`config.mk`:
```
export PLATFORM = ihp-sg13g2
export DESIGN_NAME = stopwatch_counter
export DESIGN_NICKNAME = d
export VERILOG_FILES = /design/src/rtl/stopwatch_counter.sv
export SDC_FILE = /design/constraint.sdc
export NUM_CORES = 1
export LEC_CHECK = 0
export ABC_CLOCK_PERIOD_IN_PS = 2100
export CAP_MARGIN = 20
export CELL_PAD_IN_SITES_DETAIL_PLACEMENT = 1
export CELL_PAD_IN_SITES_GLOBAL_PLACEMENT = 1
export CORE_UTILIZATION = 40
export DETAILED_ROUTE_END_ITERATION = 16
export DONT_BUFFER_PORTS = 1
export GPL_TIMING_DRIVEN = 0
export PLACE_DENSITY = 0.73
export SLEW_MARGIN = 25
export SYNTH_ARGS = -nofsm -noshare
export SYNTH_HDL_FRONTEND = slang
export SYNTH_SLANG_ARGS = --single-unit
```
`constraint.sdc`:
```
create_clock -name clk -period 2.1 [get_ports clk]
set_clock_uncertainty 0.2 [all_clocks]
set_input_delay 0.21 -clock clk [delete_from_list [all_inputs] [get_ports clk]]
set_output_delay 0.21 -clock clk [all_outputs]
set_load 0.01 [all_outputs]
```
`src/rtl/stopwatch_counter.sv`:
```
// stopwatch_counter: debounced start/stop/clear(/lap) control and 16-bit seconds counter for the hex display.
// Optional lap-hold display freeze enabled by defining STOPWATCH_LAP_EN.
module stopwatch_counter #(
    parameter int DEBOUNCE_CYCLES = 240000,
    parameter int DB_W            = 18
) (
    input  logic        clk,
    input  logic        rst_n,
    input  logic        second_toggle,
    input  logic        btn_start_stop,
    input  logic        btn_clear,
    input  logic        btn_lap,
    output logic [15:0] four_hex_out,
    output logic        running,
    output logic        overflow,
    output logic        lap_hold
);
`ifdef STOPWATCH_LAP_EN
    localparam int NB = 3;
`else
    localparam int NB = 2;
`endif
    typedef enum logic [1:0] {IDLE = 2'd0, RUN = 2'd1, PAUSE = 2'd2} state_t;
    state_t          state_q, state_d;
    logic            init_q, st_q, st_qq, tick;
    logic [NB-1:0]   btn, s1_q, s2_q, db_q, dbp_q, press;
    logic [DB_W-1:0] dbc_q [NB];
    logic [15:0]     cnt_q, cnt_d, hex_q;
    logic            ovf_q, ovf_d, run_q;
`ifdef STOPWATCH_LAP_EN
    logic [15:0]     lap_val_q, lap_val_d;
    logic            lap_hold_q, lap_hold_d;
    assign btn      = {btn_lap, btn_clear, btn_start_stop};
    assign lap_hold = lap_hold_q;
`else
    logic            unused_lap;
    assign unused_lap = btn_lap;
    assign btn        = {btn_clear, btn_start_stop};
    assign lap_hold   = 1'b0;
`endif
    assign tick         = st_q ^ st_qq;
    assign press        = db_q & ~dbp_q;
    assign four_hex_out = hex_q;
    assign running      = run_q;
    assign overflow     = ovf_q;
    // The first edge after reset loads both stages alike so a stale toggle level is not seen as a tick.
    always_ff @(posedge clk or negedge rst_n) begin
        if (!rst_n) begin
            init_q <= 1'b0;
            st_q   <= 1'b0;
            st_qq  <= 1'b0;
        end else begin
            init_q <= 1'b1;
            st_q   <= second_toggle;
            st_qq  <= init_q ? st_q : second_toggle;
        end
    end
    always_ff @(posedge clk or negedge rst_n) begin
        if (!rst_n) begin
            s1_q  <= '0;
            s2_q  <= '0;
            db_q  <= '0;
            dbp_q <= '0;
            for (int i = 0; i < NB; i++) dbc_q[i] <= '0;
        end else begin
            s1_q  <= btn;
            s2_q  <= s1_q;
            dbp_q <= db_q;
            for (int i = 0; i < NB; i++) begin
                if (s2_q[i] == db_q[i]) begin
                    dbc_q[i] <= '0;
                end else if (dbc_q[i] == DB_W'(DEBOUNCE_CYCLES - 1)) begin
                    dbc_q[i] <= '0;
                    db_q[i]  <= s2_q[i];
                end else begin
                    dbc_q[i] <= dbc_q[i] + 1'b1;
                end
            end
        end
    end
    always_comb begin
        state_d = state_q;
        cnt_d   = cnt_q;
        ovf_d   = ovf_q;
`ifdef STOPWATCH_LAP_EN
        lap_val_d  = lap_val_q;
        lap_hold_d = lap_hold_q;
`endif
        case (state_q)
            IDLE:  state_d = press[0] ? RUN : IDLE;
            RUN: begin
                if (tick) begin
                    cnt_d = cnt_q + 16'd1;
                    ovf_d = ovf_q | (cnt_q == 16'hFFFF);
                end
                state_d = press[0] ? PAUSE : RUN;
            end
            PAUSE: state_d = press[0] ? RUN : PAUSE;
            default: state_d = IDLE;
        endcase
`ifdef STOPWATCH_LAP_EN
        if (press[2]) begin
            if (lap_hold_q) begin
                lap_hold_d = 1'b0;
            end else if (state_q == RUN) begin
                lap_val_d  = cnt_q;
                lap_hold_d = 1'b1;
            end
        end
`endif
        if (press[1]) begin
            state_d = IDLE;
            cnt_d   = '0;
            ovf_d   = 1'b0;
`ifdef STOPWATCH_LAP_EN
            lap_hold_d = 1'b0;
`endif
        end
    end
    always_ff @(posedge clk or negedge rst_n) begin
        if (!rst_n) begin
            state_q <= IDLE;
            cnt_q   <= '0;
            ovf_q   <= 1'b0;
            hex_q   <= '0;
            run_q   <= 1'b0;
        end else begin
            state_q <= state_d;
            cnt_q   <= cnt_d;
            ovf_q   <= ovf_d;
            run_q   <= (state_d == RUN);
`ifdef STOPWATCH_LAP_EN
            hex_q   <= lap_hold_d ? lap_val_d : cnt_d;
`else
            hex_q   <= cnt_d;
`endif
        end
    end
`ifdef STOPWATCH_LAP_EN
    always_ff @(posedge clk or negedge rst_n) begin
        if (!rst_n) begin
            lap_val_q  <= '0;
            lap_hold_q <= 1'b0;
        end else begin
            lap_val_q  <= lap_val_d;
            lap_hold_q <= lap_hold_d;
        end
    end
`endif
endmodule
```
# Yosys cells after proc, flatten, opt, wreduce, memory -nomap -nowiden
# Cells that the tools add are included.
# Widths: inputs -> output; s select.
# classes
muxes	16
n_bitwise	6
n_shift	0
add_sub_neg	3
order_cmp	0
div_mod_pow	0
multipliers	0
reduce_logical	6
eq_ne	8
# ops
cell	n
$mux 18	4
$mux 16	3
$add 18x1->18 const B	2
$eq 18x18->1 const B	2
$add 16x1->16 const B	1
$eq 16x16->1 const B	1
$mux 2	3
$pmux 2 s3	1
$reduce_and 2->1	3
$mux 1	5
$eq 2x1->1 const B	2
$reduce_bool 2->1	2
$and 2x2->2	1
$eq 1x1->1	2
$eq 2x2->1 const B	1
$logic_not 2->1	1
$not 1->1	2
$not 2->2	1
$or 1x1->1	1
$xor 1x1->1	1
# totals
n_memories	0
latch_bits	0
ff_bits	67
ramBits	0
input_bits	6
romBits	0
elab_cells	53
output_inout_bits	19

# Longest topological paths before layout
# Gate-level depths: netlist of run 1.
# depth
depth_word	6
mapped_depth	5

# Worst setup path after synthesis of run 1
# Ideal clock, no wire load.
# synth_path
kind	register to register
start	register dbc_q[1] (netlist bit)
end	register dbc_q[16] (netlist bit)
n_path_buf	1
arrival_time_ns	1.071
slack_ns	0.689
required_time_ns	1.760
path_stages_with_launch	6
path_cell_list	dfrbpq_1 nand4_1 buf_1 nor4_1 mux2_1 nor4_1
# synth_between
elab_chain_cells	3
# synth_lines
element	line	rtl
start: declaration	27	logic [DB_W-1:0] dbc_q [NB];
start signal: indexed assignment	76	dbc_q[i] <= dbc_q[i] + 1'b1;
$add 18x1->18 / $eq 18x18->1 (equally long branches)	76, 72	
$mux 18 (*)	72	end else if (dbc_q[i] == DB_W'(DEBOUNCE_CYCLES - 1)) begin
$mux 18 (*)	70	if (s2_q[i] == db_q[i]) begin
# Mark *: on every way between the ends. The rest lies on a longest branch, timed or not.
# A chain may end at the register's enable or synchronous reset.

==> out/qor.txt, run 1 <==
outcome -> complete, but fails checks
failing checks -> fanout limit
Inserted Diodes -> 0
share of cells above drive strength 1 -> 6.59%
final wirelength -> 9160 um
Via Count -> 2310
clock sinks -> 66
Initial Utilization -> 41.2%
Setup crit end kind -> flip-flop
crit path DAT -> 1.66 ns
CP Cell Sequence -> nand4_1 -> nor3_2 -> nand4_1 -> mux2_1
H-tree level count -> 4
#FFs+latches synth -> 66
Synth Net Count -> 322
synth unique cells -> 30
port buffer count -> 0
final design area excluding fillers -> 6480 um2
Sequential Area -> 3230 um2
Global Route Usage Sum -> 5.53%
Ports -> 25
area occupied by multi-input gates -> 2400 um2
die area -> 24100 um2
P&R area growth vs syn -> 11.8%
Fin Setup TNS -> 0 ns
drt pass-1 iters -> 4
Setup-failing EPs final -> 0
routed length per instance -> 25.2 um
Remaining DRCs -> 0
Crit Path Class -> flip-flop to flip-flop
worst slew margin relative to its limit -> 83.6%
CP most frequent cell -> nand4_1
nets -> 358
Post-CTS Setup Repair Bufs -> 0
Peak Freq -> 607 MHz
minimum clock period after layout -> 1.65 ns
Peak VDD IR -> 0.00297 V
Longest Clk Path Bufs -> 2
syn_area_per_cell -> 18.3 um2
Post-CTS Hold Fix Bufs -> 5
Hold Violations, Final -> 0
Mapped Area -> 5790 um2
DR iter-0 viols -> 114
tapcell count -> 0
grt ovf -> 0
Seq/Total Area, Yosys -> 55.8%
filler cell count -> 922
Clk pin slew, worst setup/hold paths -> 0.03 ns
CP max stage delay -> 0.36 ns
Clock Tree Root -> buf_4
critical path required time -> 2.12 ns
most frequent cells in the layout -> dfrbpq_1, nor2_1, xnor2_1
Slew Viols, Final -> 0
PwrDens -> 422 nW/um2
area of the core -> 14100 um2
crit start category -> flip-flop
Die W -> 155 um
post-route ant nets -> 0
RSZ-0062 raised after global routing -> no
Worst-Skew Late Latency -> 0.33 ns
initial antenna violation count -> 0
Vias/cell -> 6.35
max-cap violations -> 0
CTS tree -> done
Leakage Power -> 0.473 uW
die height -> 155 um
dpl cell area -> 5860 um2
placer's final routability congestion estimate -> 0.447
Cells after Synth -> 316
Tightest Hold Check Type -> flip-flop to flip-flop
slew of the pin with the lowest slew margin -> 0.411 ns
CP max FO -> 7
Post-DP HPWL -> 6200 um
max-fanout violation count -> 2
CTS resizes -> 0
CTS Buf Count -> 17
Rows -> 31
fin crit share -> 78.4%
largest net degree at the start of global routing -> 67
vias in the first global route -> 2484
commonest non-fill, non-tap cell in the layout -> dfrbpq_1
Synth warnings -> 1
first-pass GRT wire length -> 15400 um
Slowest-stage cell, CP -> nand4_1
-- sequential cells by signal (all words and copies together), names as in the netlist --
name	flops
four_hex_out	16
dbp_q	2
db_q	2
state_q	2
s1_q	2
s2_q	2
st_q	1
dbc_q	36
init_q	1
overflow	1
st_qq	1
-- worst max-delay path: cells and delay by family, from the launching register on --
kind | cells | cell delay [ns]
flip-flops | 1 | 0.27
multiplexers | 1 | 0.17
AND/OR/NAND/NOR | 3 | 0.90
-- logic make-up after synthesis --
group | after synthesis | share of synthesized area, %
buffers and inverters | 24 | 2.54
AO/OA/AOI/OAI | 14 | 2.47
multiplexers | 10 | 3.13
flip-flops | 66 | 55.8
AND/OR/NAND/NOR | 159 | 25.5
XOR/XNOR | 41 | 10.3
other | 2 | 0.251
-- synthesized netlist by cell type, drive strengths merged --
| cell type | instances | share of area (%) |
|---|---|---|
| a21o | 3 | 0.66 |
| a21oi | 7 | 1.1 |
| a221oi | 1 | 0.25 |
| and2 | 9 | 1.4 |
| and4 | 2 | 0.50 |
| buf | 9 | 1.1 |
| dfrbpq | 66 | 56 |
| inv | 15 | 1.4 |
| mux2 | 10 | 3.1 |
| nand2 | 14 | 1.8 |
| nand2b | 4 | 0.63 |
| nand3 | 18 | 2.8 |
| nand3b | 1 | 0.22 |
| nand4 | 16 | 3.0 |
| nor2 | 44 | 5.6 |
| nor2b | 6 | 0.94 |
| nor3 | 20 | 3.3 |
| nor4 | 18 | 3.9 |
| o21ai | 3 | 0.47 |
| or2 | 3 | 0.50 |
| or3 | 2 | 0.44 |
| or4 | 2 | 0.50 |
| tiehi | 1 | 0.13 |
| tielo | 1 | 0.13 |
| xnor2 | 30 | 7.5 |
| xor2 | 11 | 2.8 |
-- per-stage QoR --
step	hold slack (ns)	total power, uW	worst slack (ns)	utilization (%)	cells
6_report	0.0456	2730	0.454	46.1	364
5_1_grt	0.0420	2830	0.309	46.1	364
4_1_cts	-0.170	2740	0.456	45.6	362
3_5_place_dp	-0.0152	1760	0.447	41.7	326
3_3_place_gp	-0.0153	1760	0.506	41.2	316
2_1_floorplan	-0.0164	1760	0.689	-	316
-- final timing paths --
path                                 start                to  slack (ns)  cells past startpoint
setup / recovery           four_hex_out[2]  four_hex_out[14]        0.45                      4
max in group asynchronous            rst_n         dbc_q[33]        1.28                      2
hold reg to reg                    db_q[0]          dbp_q[0]        0.05                      0
hold / removal                     db_q[0]          dbp_q[0]        0.05                      0
min in group asynchronous            rst_n         dbc_q[10]        0.39                      2
setup reg to reg           four_hex_out[2]  four_hex_out[14]        0.45                      4
-- report_power, final --
group | internal (uW) | switching [uW]
clock network | 593 | 366
registers | 1710 | 10.2
logic | 19.5 | 31.6
-- cell type report --
| cell class | instances | area share, % |
|---|---|---|
| inverters | 15 | 1.26 |
| flip-flops and latches | 66 | 49.9 |
| tie cells | 2 | 0.224 |
| clock buffers | 17 | 6.05 |
| clock inverters | 14 | 1.18 |
| multi-input cells | 224 | 37.0 |
| plain buffers | 9 | 1.01 |
| repair buffers | 17 | 3.33 |
-- layer usage --
metal / global-route usage [%] / routed length (um) / vias to the layer above
Metal1: - / - / 1228
Metal2: 13.9 / 5100 / 1068
Metal3: 8.78 / 3980 / 14
Metal4: 0 / 84 / 0
Metal5: 0 / 0 / -
Power figures use the tool's default switching activity.
==> inputs of run 2 (changes only) <==
Settings changed: ABC_AREA set to 1, ABC_CLOCK_PERIOD_IN_PS 2100 to 1600, PLACE_DENSITY 0.73 to 0.74.
Clock period 2.1 ns to 1.6 ns, I/O delays scaled along.
==> run 2 against run 1 <==
- the run ends with fanout limit, setup timing unresolved
- via count increased by 4.5%
- critical path type unchanged
- worst hold slack got worse by 0.041 ns
- global-route usage increased by 0.90 points
- non-clock buffer count increased by 67
- total power increased by 32%
- clock power increased by 32%
- area after synthesis decreased by 9.2%
==> out/qor.txt, run 2 <==
outcome -> complete, but fails checks
failing checks -> fanout limit, setup timing
vias in the first global route -> 2567 (+3.3%)
largest register by flop count -> dbc_q
crit path DAT -> 1.85 ns (+0.19 ns)
fin crit share -> 114% (+36 points)
Fin Setup TNS -> -1.40 ns (-1.40 ns)
slew of the pin with the lowest slew margin -> 0.319 ns (-0.0927 ns)
Synth warnings -> 1 (unchanged)
placer's final routability congestion estimate -> 0.453 (+1.4%)
number of flip-flops in the largest register -> 36 (unchanged)
Crit Path Class -> flip-flop to flip-flop
RSZ-0062 raised after global routing -> yes
Synth Net Count -> 314 (-2.5%)
Slew Viols, Final -> 0 (unchanged)
synth cell count leaders -> dfrbpq_1, nor2_1, nor3_1, inv_1, nand2_1
Leakage Power -> 0.353 uW (-25%)
worst slew margin relative to its limit -> 87.3% (+3.7 points)
first-pass GRT wire length -> 16200 um (+5.1%)
Register-to-Register Path Depth -> 14 (+10)
final wirelength -> 10000 um (+9.3%)
Die W -> 150 um (-3.7%)
most common cell in the netlist -> dfrbpq_1
DR iter-0 viols -> 96 (-16%)
Seq/Total Area, Yosys -> 61.5% (+5.7 points)
die area -> 22400 um2 (-7.2%)
final worst slack -> -0.226 ns (-0.680 ns)
Initial Utilization -> 42.0% (+0.80 points)
post-route ant nets -> 0 (unchanged)
initial antenna violation count -> 0 (unchanged)
syn_area_per_cell -> 17.1 um2 (-6.9%)
crit start category -> flip-flop
Clk pin slew, worst setup/hold paths -> 0.03 ns (about the same)
largest net degree at the start of global routing -> 67 (unchanged)
Global Route Usage Sum -> 6.43% (+0.90 points)
post-synthesis xor/xnor area fraction -> 0.552% (-9.7 points)
routed wl Metal4 -> 195 um (+130%)
cell taking the most area after synthesis -> dfrbpq_1
WL Metal3 -> 3800 um (-4.5%)
Inserted Diodes -> 0 (unchanged)
Peak VDD IR -> 0.00436 V (+47%)
grt ovf -> 0 (unchanged)
area occupied by multi-input gates -> 1890 um2 (-21%)
die height -> 150 um (-3.7%)
dpl cell area -> 5310 um2 (-9.5%)
Ports -> 25 (unchanged)
Hold Slack -> 0.00473 ns (-0.0408 ns)
synth unique cells -> 27 (-10%)
minimum clock period after layout -> 1.83 ns (+0.180 ns)
commonest non-fill, non-tap cell in the layout -> buf_1
Synth top area share -> 61.5% (+5.7 points)
Hold Violations, Final -> 0 (unchanged)
Longest Clk Path Bufs -> 2 (unchanged)
Setup-failing EPs final -> 14 (+14)
Worst R2R Setup Slack -> -0.23 ns (-0.68 ns)
largest family of logic cells by synthesized area -> simple AND/OR/NAND/NOR gates
WL Metal2 -> 6020 um (+18%)
drt pass-1 iters -> 4 (unchanged)
PwrDens -> 536 nW/um2 (+27%)
share of cells above drive strength 1 -> 21.0% (+14 points)
Worst-Skew Late Latency -> 0.34 ns (about the same)
filler cell count -> 840 (-8.9%)
max-cap violations -> 0 (unchanged)
Clock Tree Root -> buf_4
Vias/cell -> 5.63 (-11%)
#FFs+latches synth -> 66 (unchanged)
mux share of post-synthesis cell area -> 1.04% (-2.1 points)
tapcell count -> 0 (unchanged)
synth top area cells -> dfrbpq_1, nor3_1, nor2_1
Most used DFF post-synth -> dfrbpq_1
Hold Crit Depth -> 0 (unchanged)
Via Count -> 2414 (+4.5%)
Setup crit end kind -> flip-flop
CP max FO -> 3 (-4)
CTS tree -> done
final design area excluding fillers -> 6720 um2 (+3.7%)
max-fanout violation count -> 2 (unchanged)
most frequent cells in the layout -> buf_1, inv_1, dfrbpq_1
Post-DP HPWL -> 5420 um (-13%)
clock sinks -> 66 (unchanged)
Tightest Hold Check Type -> flip-flop to flip-flop
P&R area growth vs syn -> 27.7%
nets -> 423 (+18%)
CTS Buf Count -> 17 (unchanged)
post-synthesis simple-gate area fraction -> 29.7% (+4.2 points)
port buffer count -> 0 (unchanged)
post-layout util -> 53.6% (+7.6 points)
Cells after Synth -> 308 (-2.5%)
Peak Freq -> 548 MHz (-9.8%)
post-synthesis compound-gate area fraction -> 1.73% (-0.75 points)
critical path required time -> 1.62 ns (-0.50 ns)
H-tree level count -> 4 (unchanged)
Sequential Area -> 3250 um2 (+0.62%)
Mapped Area -> 5260 um2 (-9.2%)
Rows -> 29 (-6.5%)
area of the core -> 12500 um2 (-11%)
Remaining DRCs -> 0 (unchanged)
routed length per instance -> 23.3 um (-7.2%)
[run 2: through the flow]
stage / instances / setup slack [ns] / total power (uW)
finish: 429 / -0.226 / 3600
global route: 429 / -0.382 / 3710
CTS: 422 / -0.148 / 3580
detailed placement: 311 / -0.408 / 2300
global placement: 308 / -0.385 / 2300
floorplan: 308 / -0.0762 / 2290
[run 2: path summary, 6_finish.rpt]
path / endpoint / from
max: dbc_q[34] / dbc_q[19]
min: s2_q[0] / s1_q[0]
max reg2reg: dbc_q[34] / dbc_q[19]
min reg2reg: s2_q[0] / s1_q[0]
max in group asynchronous: dbc_q[20] / rst_n
min in group asynchronous: dbc_q[11] / rst_n
[run 2: logic make-up (layout without fill, tap and decap cells)]
logic type,Yosys count,in the layout
other,2,2
XOR/XNOR,2,2
buffers and inverters,49,170
flip-flops,66,66
AND/OR/NAND/NOR,176,176
AO/OA/AOI/OAI,10,10
multiplexers,3,3
[run 2: final cells by class]
type	instances	area share, %
plain buffers	3	0.324
clock buffers	17	5.83
clock inverters	14	1.13
inverters	46	3.81
multi-input cells	191	28.1
flip-flops and latches	66	48.4
tie cells	2	0.216
repair buffers	90	12.2
[run 2: what timing repair did]
| action | in CTS | in global routing |
|---|---|---|
| pin swaps | 27 | 21 |
| setup buffers | 80 | 25 |
| resized for setup | 29 | 21 |
| hold buffers | 4 | 4 |
| endpoints found under the hold margin | 71 | 68 |
| setup endpoints to repair | 21 | 31 |
[run 2: worst max-delay path, stage by stage, from the launching register on]
cell      delay [ns]
dfrbpq_2        0.19
nand3_1         0.09
buf_4           0.10
nor2b_2         0.07
nand2_2         0.07
nor2b_2         0.08
nand2_2         0.07
nor3_2          0.10
nand2_2         0.08
nor2b_2         0.07
nand2_2         0.08
nor3_2          0.14
nand4_1         0.23
nand2_1         0.11
nor2_1          0.05
[run 2: power by group]
part / total (uW) / internal (uW) / switching [uW]
registers: 2250 / 2250 / 6.32
logic: 76.0 / 30.6 / 45.3
clock network: 1270 / 779 / 490
total: 3600 / 3060 / 542
[run 2: per-layer routing]
metal / part of all wire (%) / vias to the layer above / global-route usage (%)
Metal3: 38 / 32 / 9.43
Metal1: - / 1282 / -
Metal5: 0 / - / 0
Metal4: 1.9 / 0 / 0
Metal2: 60 / 1100 / 17.1
==> inputs of run 3 (changes only) <==
Settings changed: MAX_ROUTING_LAYER set to Metal4, SETUP_SLACK_MARGIN set to 0.1.
==> run 3 against run 2 <==
- the flow still finishes with violations (fanout limit, setup timing)
- worst hold slack improved by 0.039 ns
- sequential cell count unchanged
- critical path depth increased by 5
- die area unchanged
- sequential share of layout area decreased by 6.9 points
- wire length increased by 40%
==> out/qor.txt, run 3 (same netlist as run 2, synthesis figures left out) <==
CP most frequent cell -> buf_1
Remaining DRCs -> 0 (unchanged)
Worst-Skew Late Latency -> 0.34 ns (about the same)
Hold Violations, Final -> 0 (unchanged)
worst slew margin relative to its limit -> 86.3% (-1.0 points)
crit path DAT -> 2.00 ns (+0.15 ns)
post-route ant nets -> 0 (unchanged)
P&R area growth vs syn -> 48.7%
die area -> 22400 um2 (unchanged)
final worst slack -> -0.384 ns (-0.158 ns)
area of the core -> 12500 um2 (unchanged)
CTS Buf Count -> 17 (unchanged)
CTS tree -> done
Rows -> 29 (unchanged)
Fin Setup TNS -> -9.54 ns (-8.14 ns)
nets -> 524 (+24%)
grt ovf -> 0 (unchanged)
critical path required time -> 1.62 ns (about the same)
Global Route Usage Sum -> 10.5% (+4.0 points)
Clk pin slew, worst setup/hold paths -> 0.04 ns (about the same)
H-tree level count -> 4 (unchanged)
vias in the first global route -> 2886 (+12%)
Setup crit end kind -> flip-flop
clock sinks -> 66 (unchanged)
Setup-failing EPs final -> 44 (+30)
Die W -> 150 um (unchanged)
Post-DP HPWL -> 5470 um (+0.80%)
max-fanout violation count -> 2 (unchanged)
Initial Utilization -> 42.0% (unchanged)
delay-heaviest family, CP -> buffers and inverters
tapcell count -> 0 (unchanged)
final design area excluding fillers -> 7820 um2 (+16%)
outcome -> complete, but fails checks
number of flip-flops in the largest register -> 36 (unchanged)
buffers plus inverters on the worst setup path -> 11 (+10)
RSZ-0062 raised after global routing -> yes
CP max FO -> 3 (unchanged)
max-cap violations -> 0 (unchanged)
Crit Path Class -> flip-flop to flip-flop
Peak VDD IR -> 0.00550 V (+26%)
Clock Tree Root -> buf_4
die height -> 150 um (unchanged)
Slowest-stage cell, CP -> dfrbpq_2
Via Count -> 3017 (+25%)
CP max stage delay -> 0.20 ns (-0.03 ns)
drt pass-1 iters -> 4 (unchanged)
Leakage Power -> 0.282 uW (-20%)
Inserted Diodes -> 0 (unchanged)
routed length per instance -> 26.5 um (+13%)
port buffer count -> 0 (unchanged)
Slew Viols, Final -> 0 (unchanged)
final wirelength -> 14000 um (+40%)
share of cells above drive strength 1 -> 33.0% (+12 points)
WL Metal2 -> 8750 um (+45%)
WL Metal3 -> 4750 um (+25%)
most frequent cells in the layout -> buf_1, dfrbpq_1, inv_1, buf_2, nor2_1
crit start category -> flip-flop
Tightest Hold Check Type -> flip-flop to flip-flop
initial antenna violation count -> 0 (unchanged)
Ports -> 25 (unchanged)
post-layout util -> 62.4% (+8.8 points)
CP Cell Sequence -> nand3_1 -> buf_1 -> nor3_2 -> buf_1 -> buf_1 -> buf_1 -> buf_1 -> buf_1 -> buf_1 -> buf_2 -> nand2_2 -> inv_2 -> nand2_2 -> inv_2 -> nand4_1 -> nand2_2 -> inv_2 -> o21ai_1 -> nor2b_1
PwrDens -> 467 nW/um2 (-13%)
Peak Freq -> 504 MHz (-8.0%)
Cells after DPL -> 311 (unchanged)
dpl cell area -> 5310 um2 (+0.17%)
slew of the pin with the lowest slew margin -> 0.345 ns (+0.0258 ns)
fin cells -> 531 (+24%)
placer's final routability congestion estimate -> 0.570 (+26%)
Longest Clk Path Bufs -> 2 (unchanged)
largest register by flop count -> dbc_q
fin crit share -> 124% (+9.9 points)
minimum clock period after layout -> 1.98 ns (+0.158 ns)
failing checks -> fanout limit, setup timing
Design Power -> 3650 uW (+1.4%)
first-pass GRT wire length -> 19000 um (+17%)
commonest non-fill, non-tap cell in the layout -> buf_1
largest net degree at the start of global routing -> 67 (unchanged)
DR iter-0 viols -> 200 (+110%)
routed wl Metal4 -> 540 um (+180%)
Vias/cell -> 5.68 (+0.97%)
run 3: changes by cell type in the layout (fill, tap and decap cells not counted), moves of 8 or more:
cell	delta
buf_1	+62
buf_2	+38
inv_1	-10
inv_2	+8
nor2_1	-11
nor2_2	+11
nor3_1	-23
nor3_2	+23
run 3: report_power, final:
| group | switching [uW] | internal [uW] | total, uW |
|---|---|---|---|
| Combinational | 52.1 | 34.0 | 86.2 |
| Sequential | 8.70 | 2250 | 2260 |
| Clock | 521 | 787 | 1310 |
run 3: layout make-up:
type | count | area (um2)
fill | 837 | 4700
buffer | 3 | 21.8
timing repair buffer | 191 | 1660
multi-input combinational | 191 | 2100
clock inverter | 14 | 76.2
tie | 2 | 14.5
sequential | 66 | 3250
inverter | 46 | 288
clock buffer | 18 | 399
run 3: per-stage QoR:
| step | setup slack, ns | hold slack, ns |
|---|---|---|
| final | -0.384 | 0.0438 |
| after global placement | -0.344 | -0.0161 |
| after global routing | -0.464 | 0.0592 |
| after detailed placement | -0.434 | -0.0150 |
| after CTS | -0.147 | -0.266 |
| after floorplan | -0.0762 | -0.0164 |
run 3: metal layers:
metal,vias to the layer above,GRT usage (%),share of wire [%]
Metal5,-,-,0
Metal4,0,0.267,3.8
Metal3,94,9.78,34
Metal2,1439,21.5,62
Metal1,1484,-,-
run 3: timing repair:
| item | 4_1_cts | 5_1_grt |
|---|---|---|
| setup buffers | 151 | 28 |
| endpoints found under the hold margin | 72 | 68 |
| hold buffers | 5 | 4 |
| pin swaps | 29 | 40 |
| cloned | 0 | 0 |
| resized for setup | 45 | 94 |
| endpoints found under the setup margin | 25 | 45 |
run 3: final timing paths:
path	to	cells past startpoint	startpoint	slack, ns
worst min register to register	dbp_q[0]	0	db_q[0]	0.04
min in group asynchronous	dbc_q[10]	2	rst_n	0.32
worst max-delay path	dbc_q[16]	19	dbc_q[1]	-0.38
max in group asynchronous	dbc_q[28]	2	rst_n	0.83
worst max register to register	dbc_q[16]	19	dbc_q[1]	-0.38
worst min-delay path	dbp_q[0]	0	db_q[0]	0.04
run 3: worst register-to-register path, stage delays in order, from the launching register on:
cell,delay (ns)
dfrbpq_2,0.20
nand3_1,0.12
buf_1,0.11
nor3_2,0.10
buf_1,0.10
buf_1,0.06
buf_1,0.07
buf_1,0.09
buf_1,0.07
buf_1,0.07
buf_2,0.08
nand2_2,0.05
inv_2,0.04
nand2_2,0.05
inv_2,0.04
nand4_1,0.14
nand2_2,0.10
inv_2,0.06
o21ai_1,0.06
nor2b_1,0.05
